**config.mk**
```make
export PLATFORM = ihp-sg13g2
export DESIGN_NAME = hist_readout
export DESIGN_NICKNAME = d
export VERILOG_FILES = /design/src/rtl/hist_readout.sv
export SDC_FILE = /design/constraint.sdc
export NUM_CORES = 1
export LEC_CHECK = 0
export BUFFER_PORTS_ARGS = -buffer_cell sg13g2_buf_2
export CORE_MARGIN = 22
export CORE_UTILIZATION = 50
export DETAILED_ROUTE_END_ITERATION = 16
export PLACE_DENSITY = 0.78
export SLEW_MARGIN = 20
export SYNTH_ARGS = -nofsm -noshare
export SYNTH_HDL_FRONTEND = slang
export SYNTH_SLANG_ARGS = --single-unit
```
**constraint.sdc**
```tcl
create_clock -name clk -period 1 [get_ports clk]
set_input_delay 0.05 -clock clk [delete_from_list [all_inputs] [get_ports clk]]
set_output_delay 0.05 -clock clk [all_outputs]
set_load 0.02 [all_outputs]
```
**src/rtl/hist_readout.sv**
```systemverilog
`default_nettype none
// ============================================================================
// Module  : hist_readout
// Brief   : Freezes the histogrammer, scans every RAM bin and streams a framed
//           byte sequence (header, MSB/LSB per bin, XOR checksum) to a UART TX.
// Rev     : 1.0  initial release
// ============================================================================
module hist_readout #(
    parameter int ADDR_WIDTH    = 10,
    parameter int DATA_WIDTH    = 16,
    parameter int DEPTH         = 1024,
    parameter int CLEAR_ON_READ = 1
) (
    input  logic                  clk,
    input  logic                  rst,
    input  logic                  start,
    output logic                  busy,
    output logic                  hist_hold,
    output logic                  done,
    output logic [ADDR_WIDTH-1:0] ram_addr,
    input  logic [DATA_WIDTH-1:0] ram_rd_data,
    output logic                  ram_wr_en,
    output logic [DATA_WIDTH-1:0] ram_wr_data,
    output logic [7:0]            tx_data,
    output logic                  tx_valid,
    input  logic                  tx_ready
);

    localparam logic [7:0]            c_HDR0      = 8'hA5;
    localparam logic [7:0]            c_HDR1      = 8'h5A;
    localparam logic [ADDR_WIDTH-1:0] c_LAST_ADDR = ADDR_WIDTH'(DEPTH - 1);

    typedef enum logic [3:0] {
        S_IDLE      = 4'd0,
        S_HDR0      = 4'd1,
        S_HDR1      = 4'd2,
        S_RD_ADDR   = 4'd3,
        S_RD_WAIT   = 4'd4,
        S_SEND_MSB  = 4'd5,
        S_SEND_LSB  = 4'd6,
        S_CLEAR     = 4'd7,
        S_NEXT      = 4'd8,
        S_SEND_CSUM = 4'd9,
        S_DONE      = 4'd10
    } state_t;

    state_t                r_state;
    state_t                w_next;
    logic [ADDR_WIDTH-1:0] r_addr;
    logic [DATA_WIDTH-1:0] r_buf;
    logic [7:0]            r_csum;

    always_ff @(posedge clk) begin
        if (rst) begin
            r_state <= S_IDLE;
        end else begin
            r_state <= w_next;
        end
    end

    // tx_data/tx_valid are pure functions of state and the registered buffer,
    // so they stay stable for as long as the transmitter stalls.
    always_comb begin
        w_next    = r_state;
        busy      = 1'b1;
        done      = 1'b0;
        ram_wr_en = 1'b0;
        tx_valid  = 1'b0;
        tx_data   = 8'h00;
        case (r_state)
            S_IDLE: begin
                busy = 1'b0;
                if (start) begin
                    w_next = S_HDR0;
                end
            end
            S_HDR0: begin
                tx_valid = 1'b1;
                tx_data  = c_HDR0;
                if (tx_ready) begin
                    w_next = S_HDR1;
                end
            end
            S_HDR1: begin
                tx_valid = 1'b1;
                tx_data  = c_HDR1;
                if (tx_ready) begin
                    w_next = S_RD_ADDR;
                end
            end
            S_RD_ADDR: begin
                w_next = S_RD_WAIT;
            end
            S_RD_WAIT: begin
                w_next = S_SEND_MSB;
            end
            S_SEND_MSB: begin
                tx_valid = 1'b1;
                tx_data  = r_buf[DATA_WIDTH-1 -: 8];
                if (tx_ready) begin
                    w_next = S_SEND_LSB;
                end
            end
            S_SEND_LSB: begin
                tx_valid = 1'b1;
                tx_data  = r_buf[7:0];
                if (tx_ready) begin
                    w_next = (CLEAR_ON_READ != 0) ? S_CLEAR : S_NEXT;
                end
            end
            S_CLEAR: begin
                ram_wr_en = 1'b1;
                w_next    = S_NEXT;
            end
            S_NEXT: begin
                w_next = (r_addr == c_LAST_ADDR) ? S_SEND_CSUM : S_RD_ADDR;
            end
            S_SEND_CSUM: begin
                tx_valid = 1'b1;
                tx_data  = r_csum;
                if (tx_ready) begin
                    w_next = S_DONE;
                end
            end
            S_DONE: begin
                busy   = 1'b0;
                done   = 1'b1;
                w_next = S_IDLE;
            end
            default: begin
                busy   = 1'b0;
                w_next = S_IDLE;
            end
        endcase
    end

    always_ff @(posedge clk) begin
        if (rst) begin
            r_addr <= '0;
            r_buf  <= '0;
            r_csum <= 8'h00;
        end else begin
            case (r_state)
                S_HDR1: begin
                    if (tx_ready) begin
                        r_csum <= 8'h00;
                        r_addr <= '0;
                    end
                end
                S_RD_WAIT: begin
                    r_buf <= ram_rd_data;
                end
                S_SEND_MSB: begin
                    if (tx_ready) begin
                        r_csum <= r_csum ^ r_buf[DATA_WIDTH-1 -: 8];
                    end
                end
                S_SEND_LSB: begin
                    if (tx_ready) begin
                        r_csum <= r_csum ^ r_buf[7:0];
                    end
                end
                S_NEXT: begin
                    // Saturate at the last bin; the address is left there after DONE.
                    if (r_addr != c_LAST_ADDR) begin
                        r_addr <= r_addr + 1'b1;
                    end
                end
                default: begin
                end
            endcase
        end
    end

    assign ram_addr    = r_addr;
    assign hist_hold   = busy;
    assign ram_wr_data = '0;

endmodule
`default_nettype wire

```
==> results.md, run 1 <==
* Ant diodes at 0
* Clock Latency Late Sink at 230 ps
* Clock slew at reported path FFs at 50 ps
* Rel. slew slack at 91.6%
* Starting density of the core at 51.2%
* Leak Pwr at 170 nW
* Most common cell in the netlist: nand2_1
* Crit-path max FO at 6
* Die area at 18,600 µm²
* Initial antenna violation count at 0
* Via density at 5.65
* Synth top area share at around 43%
* Netlist cell types at 33
* Dpl ws at -57.3 ps
* Violated checks: setup timing
* Area growth syn-to-layout at 52.2%
* Clock power frac at roughly an eighth
* Tcrit/Tclk final at 115%
* FP Rows at 24
* Placed cells at about 420
* RR Startpoint: r_state[3]
* Post-Syn Instances at 300
* Crit path from: r_state[2]
* Max Slew Vio Count at 0
* First-pass DRT Iterations at 4
* Clk root buf: buf_4
* Vias in the first global route at 2,676
* Avg WL per Cell at 24.5 µm
* Hold Fails Final Rpt at 0
* Post-layout nets at 493
* Seq pwr share at 39.5%
* Clk sinks at 38
* Req. time, crit path at 950 ps
* Synth area leaders: dfrbpq_1, a21oi_1, nand2_1, o21ai_1, buf_1
* Main synth FF type: dfrbpq_1
* Core Area at 8360 µm²
* Post-synthesis cell area at 4280 µm²
* Total power at 5.85 mW
* Die Width at 137 µm
* TritonCTS buffer count at 9
* Switch Pwr at about 1.8 mW
* Crit end category: output pin
* Max incr delay on CP at 210 ps
* Minimum clock period at about 1200 ps
* Tightest Hold Check Type: input port to flop
* Cell chain of the critical path: buf_2, buf_1, nand2b_1, a22oi_1, o21ai_1, buf_2
* Syn_area_per_cell at between 10 and 15 µm²
* CP Class: flop to output pin
* # port buffers at 42
* Via Count at 2,699
* Die Y at between 100 and 150 µm
* WL final at between 10 and 15 mm
* FMAX at 866 MHz
* HPWL after DPL at 7.45 mm
* Gr ovfl total at 0
* Hold path start: ram_rd_data[6]
* PD cells at ~900 nW/µm²
* Sw Share at 31.0%
* CP Data Arrival Time at 1100 ps
* DRC Markers at 0
* H-tree depth at 3
* Unrepaired setup endpoints after global routing: true
* CTS tree: built
* Min setup slack post-route at -154 ps
* Yosys warns at 1
* Logic pwr share at 47.3%
* Commonest cells in the netlist: nand2_1, dfrbpq_1, a21oi_1
* Gpl congestion at 0.522
* Area leader, netlist: dfrbpq_1
* I/O pin count at 59
* Fin cells at 478
* Final setup fails at 49
* Tap Cells at 0
* #FFs+latches synth at 38
* Ratio of cells with drive above 1 in the final layout at 36.8%
* Peak supply drop at 0.0137 V
* Status: finished with violations
* Most used cell, CP: buf_2
* Least-Margin Pin Slew at 211 ps
* CP Launch Type: flop
* GRT Util Overall at under 10%
* Pin count of the biggest net entering global routing at 9
* Crit path max-delay cell type: dfrbpq_2
* Skew final at just under 5 ps
* CTS Buffer Depth at 2
* FILL cells at 336
* Initial DRC count at 210
* Max-fanout violation count at 0
* Detail Route Antenna Nets at 0
* Maxcap violations at 0
* WHS at about 42 ps
* Internal power at 4.03 mW
* Seq/Total Area, Yosys at 43.5%
* First-pass GRT wire length at 16.6 mm
-- routing by layer --
layer	wire length (µm)	vias up	part of all wire (%)	track usage [%]
Metal1	-	1336	-	-
Metal2	6580	1239	56	22.4
Metal3	4270	121	36	11.1
Metal4	841	3	7.2	0.703
Metal5	21	-	0.18	0
-- final cells by class --
cell class	instances	area (µm²)	share of cell area (%)
Sequential cell	38	1880	28.8
Multi-Input combinational cell	214	2320	35.6
Clock inverter	2	10.9	0.167
Timing Repair Buffer	145	1690	25.9
Clock buffer	14	167	2.56
Inverter	11	67.1	1.03
Tie cell	54	392	6.01
-- cells in the final DEF, fill, tap and decap left out, types with 16 or more instances in the layout --
| cell | n |
|---|---|
| a21oi_2 | 22 |
| buf_1 | 53 |
| buf_2 | 56 |
| buf_8 | 23 |
| dfrbpq_1 | 30 |
| nand2_1 | 20 |
| nand2_2 | 21 |
| nor2_2 | 16 |
| o21ai_1 | 24 |
| tiehi | 38 |
| tielo | 16 |
-- sequential cells by signal, summed over array words and instances, names as in the netlist --
register and cells:
ram_addr 10, r_buf 16, r_state 4, r_csum 8
-- stage by stage --
step / cell area (µm²) / util, % / TNS [ps]
2_1_floorplan: 4670 / - / -60.8
3_3_place_gp: 5240 / 62.7 / -617
3_5_place_dp: 5240 / 62.7 / -665
4_1_cts: 6220 / 74.4 / -2210
5_1_grt: 6520 / 78.0 / -7170
6_report: 6520 / 78.0 / -4220
-- critical path: cells and delay by family, from the launching register on --
family / cells / cell delay [ps]
compound gates: 2 / 210
buf+inv: 3 / 370
flops: 1 / 210
simple gates: 1 / 90
-- path summary, 6_finish.rpt --
check,slack [ps],depth (start not counted),to
setup / recovery,-150,6,tx_data[2]
hold / removal,40,3,r_buf[6]
setup reg to reg,-120,9,r_buf[6]
hold reg to reg,320,2,r_buf[2]
-- cell families after synthesis --
family                 count (synthesis)  share of synthesized area, %
other                                  2                         0.339
multiplexers                           4                          1.70
AO/OA/AOI/OAI                         73                          16.3
AND/OR/NAND/NOR                      128                          26.2
buffers and inverters                 46                          8.90
flip-flops                            38                          43.5
XOR/XNOR                               9                          3.05
-- power groups by stage --
stage               Combinational, mW  Sequential (mW)  Clock, mW
detailed placement               1.70             2.31          0
global route                     2.94             2.31      0.841
floorplan                        1.13             2.31          0
finish                           2.76             2.31      0.774
global placement                 1.68             2.30          0
CTS                              2.39             2.29      0.782
-- what timing repair did --
action,CTS,global route
setup buffers,22,5
endpoints found under the hold margin,12,3
cloned,0,0
pin swaps,63,15
resized for setup,88,33
hold buffers,12,3
endpoints found under the setup margin,47,50
Note: power is estimated with default switching activity, not from simulation.
==> run 2: changes to the inputs <==
- CELL_PAD_IN_SITES_DETAIL_PLACEMENT: default -> 0
- CELL_PAD_IN_SITES_GLOBAL_PLACEMENT: default -> 2
- CORE_UTILIZATION: 50 -> 31
- PLACE_DENSITY: 0.78 -> default
- PLACE_DENSITY_LB_ADDON: default -> 0.1
==> run 2 against run 1 <==
Compared with the run above: critical path depth rose by 2; clock power is 8.4% lower; sequential power about the same; fmax is 5.0% higher; highest routed layer is now Metal4; the flow still finishes with violations (setup timing); largest power group unchanged; die area is 40% higher; register-to-register slack better by 20 ps.
==> results.md, run 2 (same netlist as run 1, synthesis figures left out) <==
* Max FFs per register at 16 (unchanged)
* Tightest Hold Check Type: input port to flop (unchanged)
* Max Slew Vio Count at 0 (unchanged)
* CTS Buffer Depth at 2 (unchanged)
* Core Area at 13,300 µm² (was 8360 µm²)
* Via density at 4.99 (was 5.65)
* Ratio of cells with drive above 1 in the final layout at 30.5% (was 36.8%)
* FILL cells at 838 (was 336)
* Leak Pwr at 460 nW (was 170 nW)
* Seq pwr share at 41.7% (was 39.5%)
* TritonCTS buffer count at 9 (unchanged)
* Tcrit/Tclk final at 110% (was 115%)
* Req. time, crit path at 1120 ps (was 950 ps)
* Detail Route Antenna Nets at 0 (unchanged)
* Tap Cells at 0 (unchanged)
* First-pass DRT Iterations at 4 (unchanged)
* Gr ovfl total at 0 (unchanged)
* H-tree depth at 3 (unchanged)
* Crit-path max FO at 4 (was 6)
* Area growth syn-to-layout at 49.2% (was 52.2%)
* Via Count at 2,405 (was 2,699)
* CP Class: flop to flop (was flop to output pin)
* Max-fanout violation count at 0 (unchanged)
* Vias in the first global route at 2,528 (was 2,676)
* Avg WL per Cell at 21.6 µm (was 24.5 µm)
* Pin count of the biggest net entering global routing at 9 (unchanged)
* CP Launch Type: flop (unchanged)
* CTS tree: built (unchanged)
* Skew final at 4.25 ps (was 4.97 ps)
* Least-Margin Pin Slew at 204 ps (was 211 ps)
* Crit path max-delay cell type: dfrbpq_2 (unchanged)
* First-pass GRT wire length at 16.3 mm (was 16.6 mm)
* Die Width at 162 µm (was 137 µm)
* Max incr delay on CP at 210 ps (about the same)
* DRC Markers at 0 (unchanged)
* Biggest register: r_buf (unchanged)
* # port buffers at 42 (unchanged)
* Crit end category: flop (was output pin)
* Die area at 26,100 µm² (was 18,600 µm²)
* Internal power at 3.84 mW (was 4.03 mW)
* Clk root buf: buf_4 (unchanged)
* Peak supply drop at 0.00745 V (was 0.0137 V)
* Final setup fails at 32 (was 49)
* Initial antenna violation count at 0 (unchanged)
* I/O pin count at 59 (unchanged)
* Die Y at 162 µm (was 137 µm)
* Most frequent cells in the layout: buf_2, buf_1, tiehi, nand2_1, dfrbpq_1 (was buf_2, buf_1, tiehi, dfrbpq_1, o21ai_1)
* Starting density of the core at 32.2% (was 51.2%)
* Finished Cell Area at 6390 µm² (was 6520 µm²)
* CP Data Arrival Time at 1220 ps (was 1100 ps)
* Clock power frac at 12.9% (was 13.2%)
* Maxcap violations at 0 (unchanged)
* PD cells at 861 nW/µm² (was 897 nW/µm²)
* Status: finished with violations (unchanged)
* Logic pwr share at 45.4% (was 47.3%)
* Setup TNS at -1680 ps (was -4220 ps)
* Final Util at 48.1% (was 78.0%)
* Sw Share at 30.2% (was 31.0%)
* Clock Latency Late Sink at 230 ps (about the same)
* Violated checks: setup timing (unchanged)
* Most used cell, CP: buf_8 (was buf_2)
* Initial DRC count at 93 (was 210)
* Cell chain of the critical path: buf_8, buf_1, nand2b_1, a21o_2, buf_8, a21oi_2, xnor2_1, nor2_1 (was buf_2, buf_1, nand2b_1, a22oi_1, o21ai_1, buf_2)
* Gpl congestion at 0.521 (was 0.522)
* WL final at 10.4 mm (was 11.7 mm)
* Minimum clock period at 1100 ps (was 1150 ps)
* Clock slew at reported path FFs at 40 ps (was 50 ps)
* Rel. slew slack at 91.9% (was 91.6%)
* Switch Pwr at 1.66 mW (was 1.81 mW)
* Placed cell area at 5310 µm² (was 5240 µm²)
* FP Rows at 30 (was 24)
* GRT Util Overall at 5.58% (was 8.18%)
* FMAX at 910 MHz (was 866 MHz)
* HPWL after DPL at 7.90 mm (was 7.45 mm)
* Unrepaired setup endpoints after global routing: true (unchanged)
* Ant diodes at 0 (unchanged)
* Commonest non-fill, non-tap cell in the layout: buf_2 (unchanged)
* Post-layout nets at 502 (was 493)
* Clk sinks at 38 (unchanged)
* Hold Fails Final Rpt at 0 (unchanged)
* Min setup slack post-route at -99.0 ps (was -154 ps)
run 2: metal layers:
metal	vias up	wire, µm	track usage [%]
Metal1	1339	-	-
Metal2	1049	5380	13.4
Metal3	17	4930	9.33
Metal4	0	120	0.0351
Metal5	-	0	0
run 2: worst max-delay path: cells and delay by family (launching register included):
family | cells | cell delay (ps)
AND/OR/NAND/NOR | 2 | 160
flip-flops | 1 | 210
XOR/XNOR | 1 | 90
AO/OA/AOI/OAI | 2 | 240
buffers and inverters | 3 | 280
run 2: power groups by stage:
stage | sequential [mW] | clock, mW | combinational (mW)
floorplan | 2.31 | 0 | 1.13
global placement | 2.32 | 0 | 1.78
detailed placement | 2.32 | 0 | 1.77
CTS | 2.29 | 0.733 | 2.15
global route | 2.30 | 0.801 | 2.69
finish | 2.29 | 0.709 | 2.50
run 2: path summary, 6_finish.rpt:
kind	start	to	slack, ps	cells after the start
worst max-delay path	r_state[3]	r_csum[6]	-100	8
worst min-delay path	start	r_state[0]	100	4
worst max register to register	r_state[3]	r_csum[6]	-100	8
worst min register to register	r_buf[5]	r_buf[5]	300	2
run 2: timing repair:
action                                 4_1_cts  5_1_grt
pin swaps                                   24       25
resized for setup                           42       34
setup buffers                               20       12
hold buffers                                16        0
setup endpoints to repair                   49       48
endpoints found under the hold margin       16        0
run 2: area by class of cell:
cell class	count	area (µm²)	share of cell area, %
flip-flops and latches	38	1880	29.4
inverters	11	63.5	0.994
clock inverters	2	10.9	0.170
clock buffers	9	131	2.04
tie cells	54	392	6.13
repair buffers	154	1720	26.9
multi-input cells	214	2200	34.4
run 2: stage by stage:
step           setup slack [ps]  cells  hold WS [ps]  power, mW
2_1_floorplan             -31.7    352           156       3.43
3_3_place_gp               -110    424           221       4.10
3_5_place_dp               -104    424           224       4.09
4_1_cts                    -115    470          82.8       5.18
5_1_grt                    -180    482          90.2       5.80
6_report                  -99.0    482           103       5.50
==> run 3: changes to the inputs <==
- SETUP_SLACK_MARGIN: default -> 0.1
==> run 3 against run 2 <==
Compared with the run above: the flow still finishes with violations (setup timing); count of clock-buffer cells in the layout is 5 higher; routed wire length rose by 0.82%; critical path depth fell by 1; first-iteration DRC count shrank 31%.
==> results.md, run 3 (same netlist as run 1, synthesis figures left out) <==
* Min setup slack post-route at -110 ps (was -99.0 ps)
* Maxcap violations at 0 (unchanged)
* Gr ovfl total at 0 (unchanged)
* Ratio of cells with drive above 1 in the final layout at 31.9% (was 30.5%)
* First-pass GRT wire length at 16.4 mm (was 16.3 mm)
* Initial DRC count at 64 (was 93)
* Status: finished with violations (unchanged)
* DRC Markers at 0 (unchanged)
* Placed cells at 428 (was 424)
* First-pass DRT Iterations at 4 (unchanged)
* Initial antenna violation count at 0 (unchanged)
* CP Data Arrival Time at 1220 ps (about the same)
* Seq pwr share at 40.7% (was 41.7%)
* Footprint of the multi-input gates at 2230 µm² (was 2200 µm²)
* Tap Cells at 0 (unchanged)
* Peak supply drop at 0.00993 V (was 0.00745 V)
* H-tree depth at 3 (unchanged)
* R2R cell count at 7 (was 8)
* Crit end category: flop (unchanged)
* Clk root buf: buf_4 (unchanged)
* Req. time, crit path at 1110 ps (was 1120 ps)
* CTS Buffer Depth at 2 (unchanged)
* Violated checks: setup timing (unchanged)
* GRT Util Overall at 5.60% (was 5.58%)
* Clock Latency Late Sink at 230 ps (about the same)
* Max Slew Vio Count at 0 (unchanged)
* Via Count at 2,414 (was 2,405)
* Ant diodes at 0 (unchanged)
* Least-Margin Pin Slew at 174 ps (was 204 ps)
* Rel. slew slack at 93.1% (was 91.9%)
* Via density at 4.91 (was 4.99)
* Starting density of the core at 32.2% (unchanged)
* Crit-path max FO at 6 (was 4)
* Detail Route Antenna Nets at 0 (unchanged)
* Global Route Metal4 Usage at 0% (was 0.0351%)
* Biggest register: r_buf (unchanged)
* Clock slew at reported path FFs at 40 ps (about the same)
* Max FFs per register at 16 (unchanged)
* Metal2 Use GR at 12.7% (was 13.4%)
* CTS tree: built (unchanged)
* Fin cells at 492 (was 482)
* Switch Pwr at 1.72 mW (was 1.66 mW)
* Internal power at 3.96 mW (was 3.84 mW)
* Leak Pwr at 456 nW (was 460 nW)
* Die Y at 162 µm (unchanged)
* Flop-to-flop setup slack at -110 ps (was -100 ps)
* Clock power frac at 14.0% (was 12.9%)
* Tcrit/Tclk final at 111% (was 110%)
* Hold Fails Final Rpt at 0 (unchanged)
* Metal3 Resource Use GR at 9.98% (was 9.33%)
* Gpl congestion at 0.519 (was 0.521)
* CP Class: flop to flop (unchanged)
* Final setup fails at 49 (was 32)
* WHS Path Cells at 2 (was 4)
* Pin count of the biggest net entering global routing at 9 (unchanged)
* I/O pin count at 59 (unchanged)
* Sw Share at 30.3% (was 30.2%)
* Post-layout nets at 507 (was 502)
* Final Util at 48.7% (was 48.1%)
* Die Width at 162 µm (unchanged)
* FILL cells at 845 (was 838)
* Most frequent cells in the layout: buf_1, buf_2, tiehi, dfrbpq_1, a21oi_1 (was buf_2, buf_1, tiehi, nand2_1, dfrbpq_1)
* Total power at 5.68 mW (was 5.50 mW)
* Max-fanout violation count at 0 (unchanged)
* Area growth syn-to-layout at 51.0% (was 49.2%)
* Avg WL per Cell at 21.4 µm (was 21.6 µm)
* # port buffers at 42 (unchanged)
* Logic pwr share at 45.3% (was 45.4%)
* FMAX at 901 MHz (was 910 MHz)
* Sequential cell area at 1880 µm² (about the same)
* WL final at 10.5 mm (was 10.4 mm)
* CP Launch Type: flop (unchanged)
* GRT Max-Usage Layer: Metal2 (unchanged)
* Minimum clock period at 1110 ps (was 1100 ps)
* HPWL after DPL at 7.93 mm (was 7.90 mm)
* FP Rows at 30 (unchanged)
* Tightest Hold Check Type: input port to flop (unchanged)
* Die area at 26,100 µm² (unchanged)
* WHS at 18.7 ps (was 103 ps)
* Skew final at 6.09 ps (was 4.25 ps)
* Commonest non-fill, non-tap cell in the layout: buf_1 (was buf_2)
* PD cells at 878 nW/µm² (was 861 nW/µm²)
* Clk sinks at 38 (unchanged)
* TritonCTS buffer count at 9 (unchanged)
* Unrepaired setup endpoints after global routing: true (unchanged)
* Core Area at 13,300 µm² (unchanged)
* Dpl ws at -64.9 ps (was -104 ps)
* Vias in the first global route at 2,709 (was 2,528)
-- run 3: layout make-up --
class	count	share of cell area, %
multi-input combinational	214	34.5
tie	54	6.06
timing repair buffer	159	26.6
clock inverter	2	0.168
clock buffer	14	2.58
inverter	11	0.982
sequential	38	29.1
-- run 3: path summary, 6_finish.rpt --
check | from | endpoint
worst min register to register | r_buf[5] | r_buf[5]
worst max-delay path | r_state[0] | ram_addr[9]
worst max register to register | r_state[0] | ram_addr[9]
worst min-delay path | rst | r_buf[12]
-- run 3: routing by layer --
layer / wire length (µm) / up-vias
Metal2: 5490 / 1051
Metal3: 5010 / 6
Metal5: 0 / -
Metal1: - / 1357
Metal4: 6 / 0
-- run 3: power groups by stage --
stage | sequential (mW) | clock (mW) | combinational (mW)
finish | 2.31 | 0.793 | 2.57
global route | 2.32 | 0.882 | 2.77
CTS | 2.30 | 0.830 | 2.36
detailed placement | 2.35 | 0 | 1.76
global placement | 2.35 | 0 | 1.77
floorplan | 2.32 | 0 | 1.19
-- run 3: through the flow --
stage          TNS [ps]  area [µm²]
4_1_cts           -2210        6220
5_1_grt           -6410        6470
3_5_place_dp      -1370        5400
6_report          -2930        6470
2_1_floorplan     -55.4        4780
3_3_place_gp      -1710        5400
-- run 3: critical path, stage by stage (launching register included) --
cell      delay [ps]
dfrbpq_2         220
buf_2            110
buf_8             80
nor2b_2           60
and4_2           200
and2_1           120
nand4_1          110
a21oi_1           90
-- run 3: timing repair --
action	in CTS	in global routing
endpoints found under the hold margin	16	0
endpoints found under the setup margin	50	51
resized for setup	37	36
hold buffers	16	0
setup buffers	22	10
pin swaps	28	22
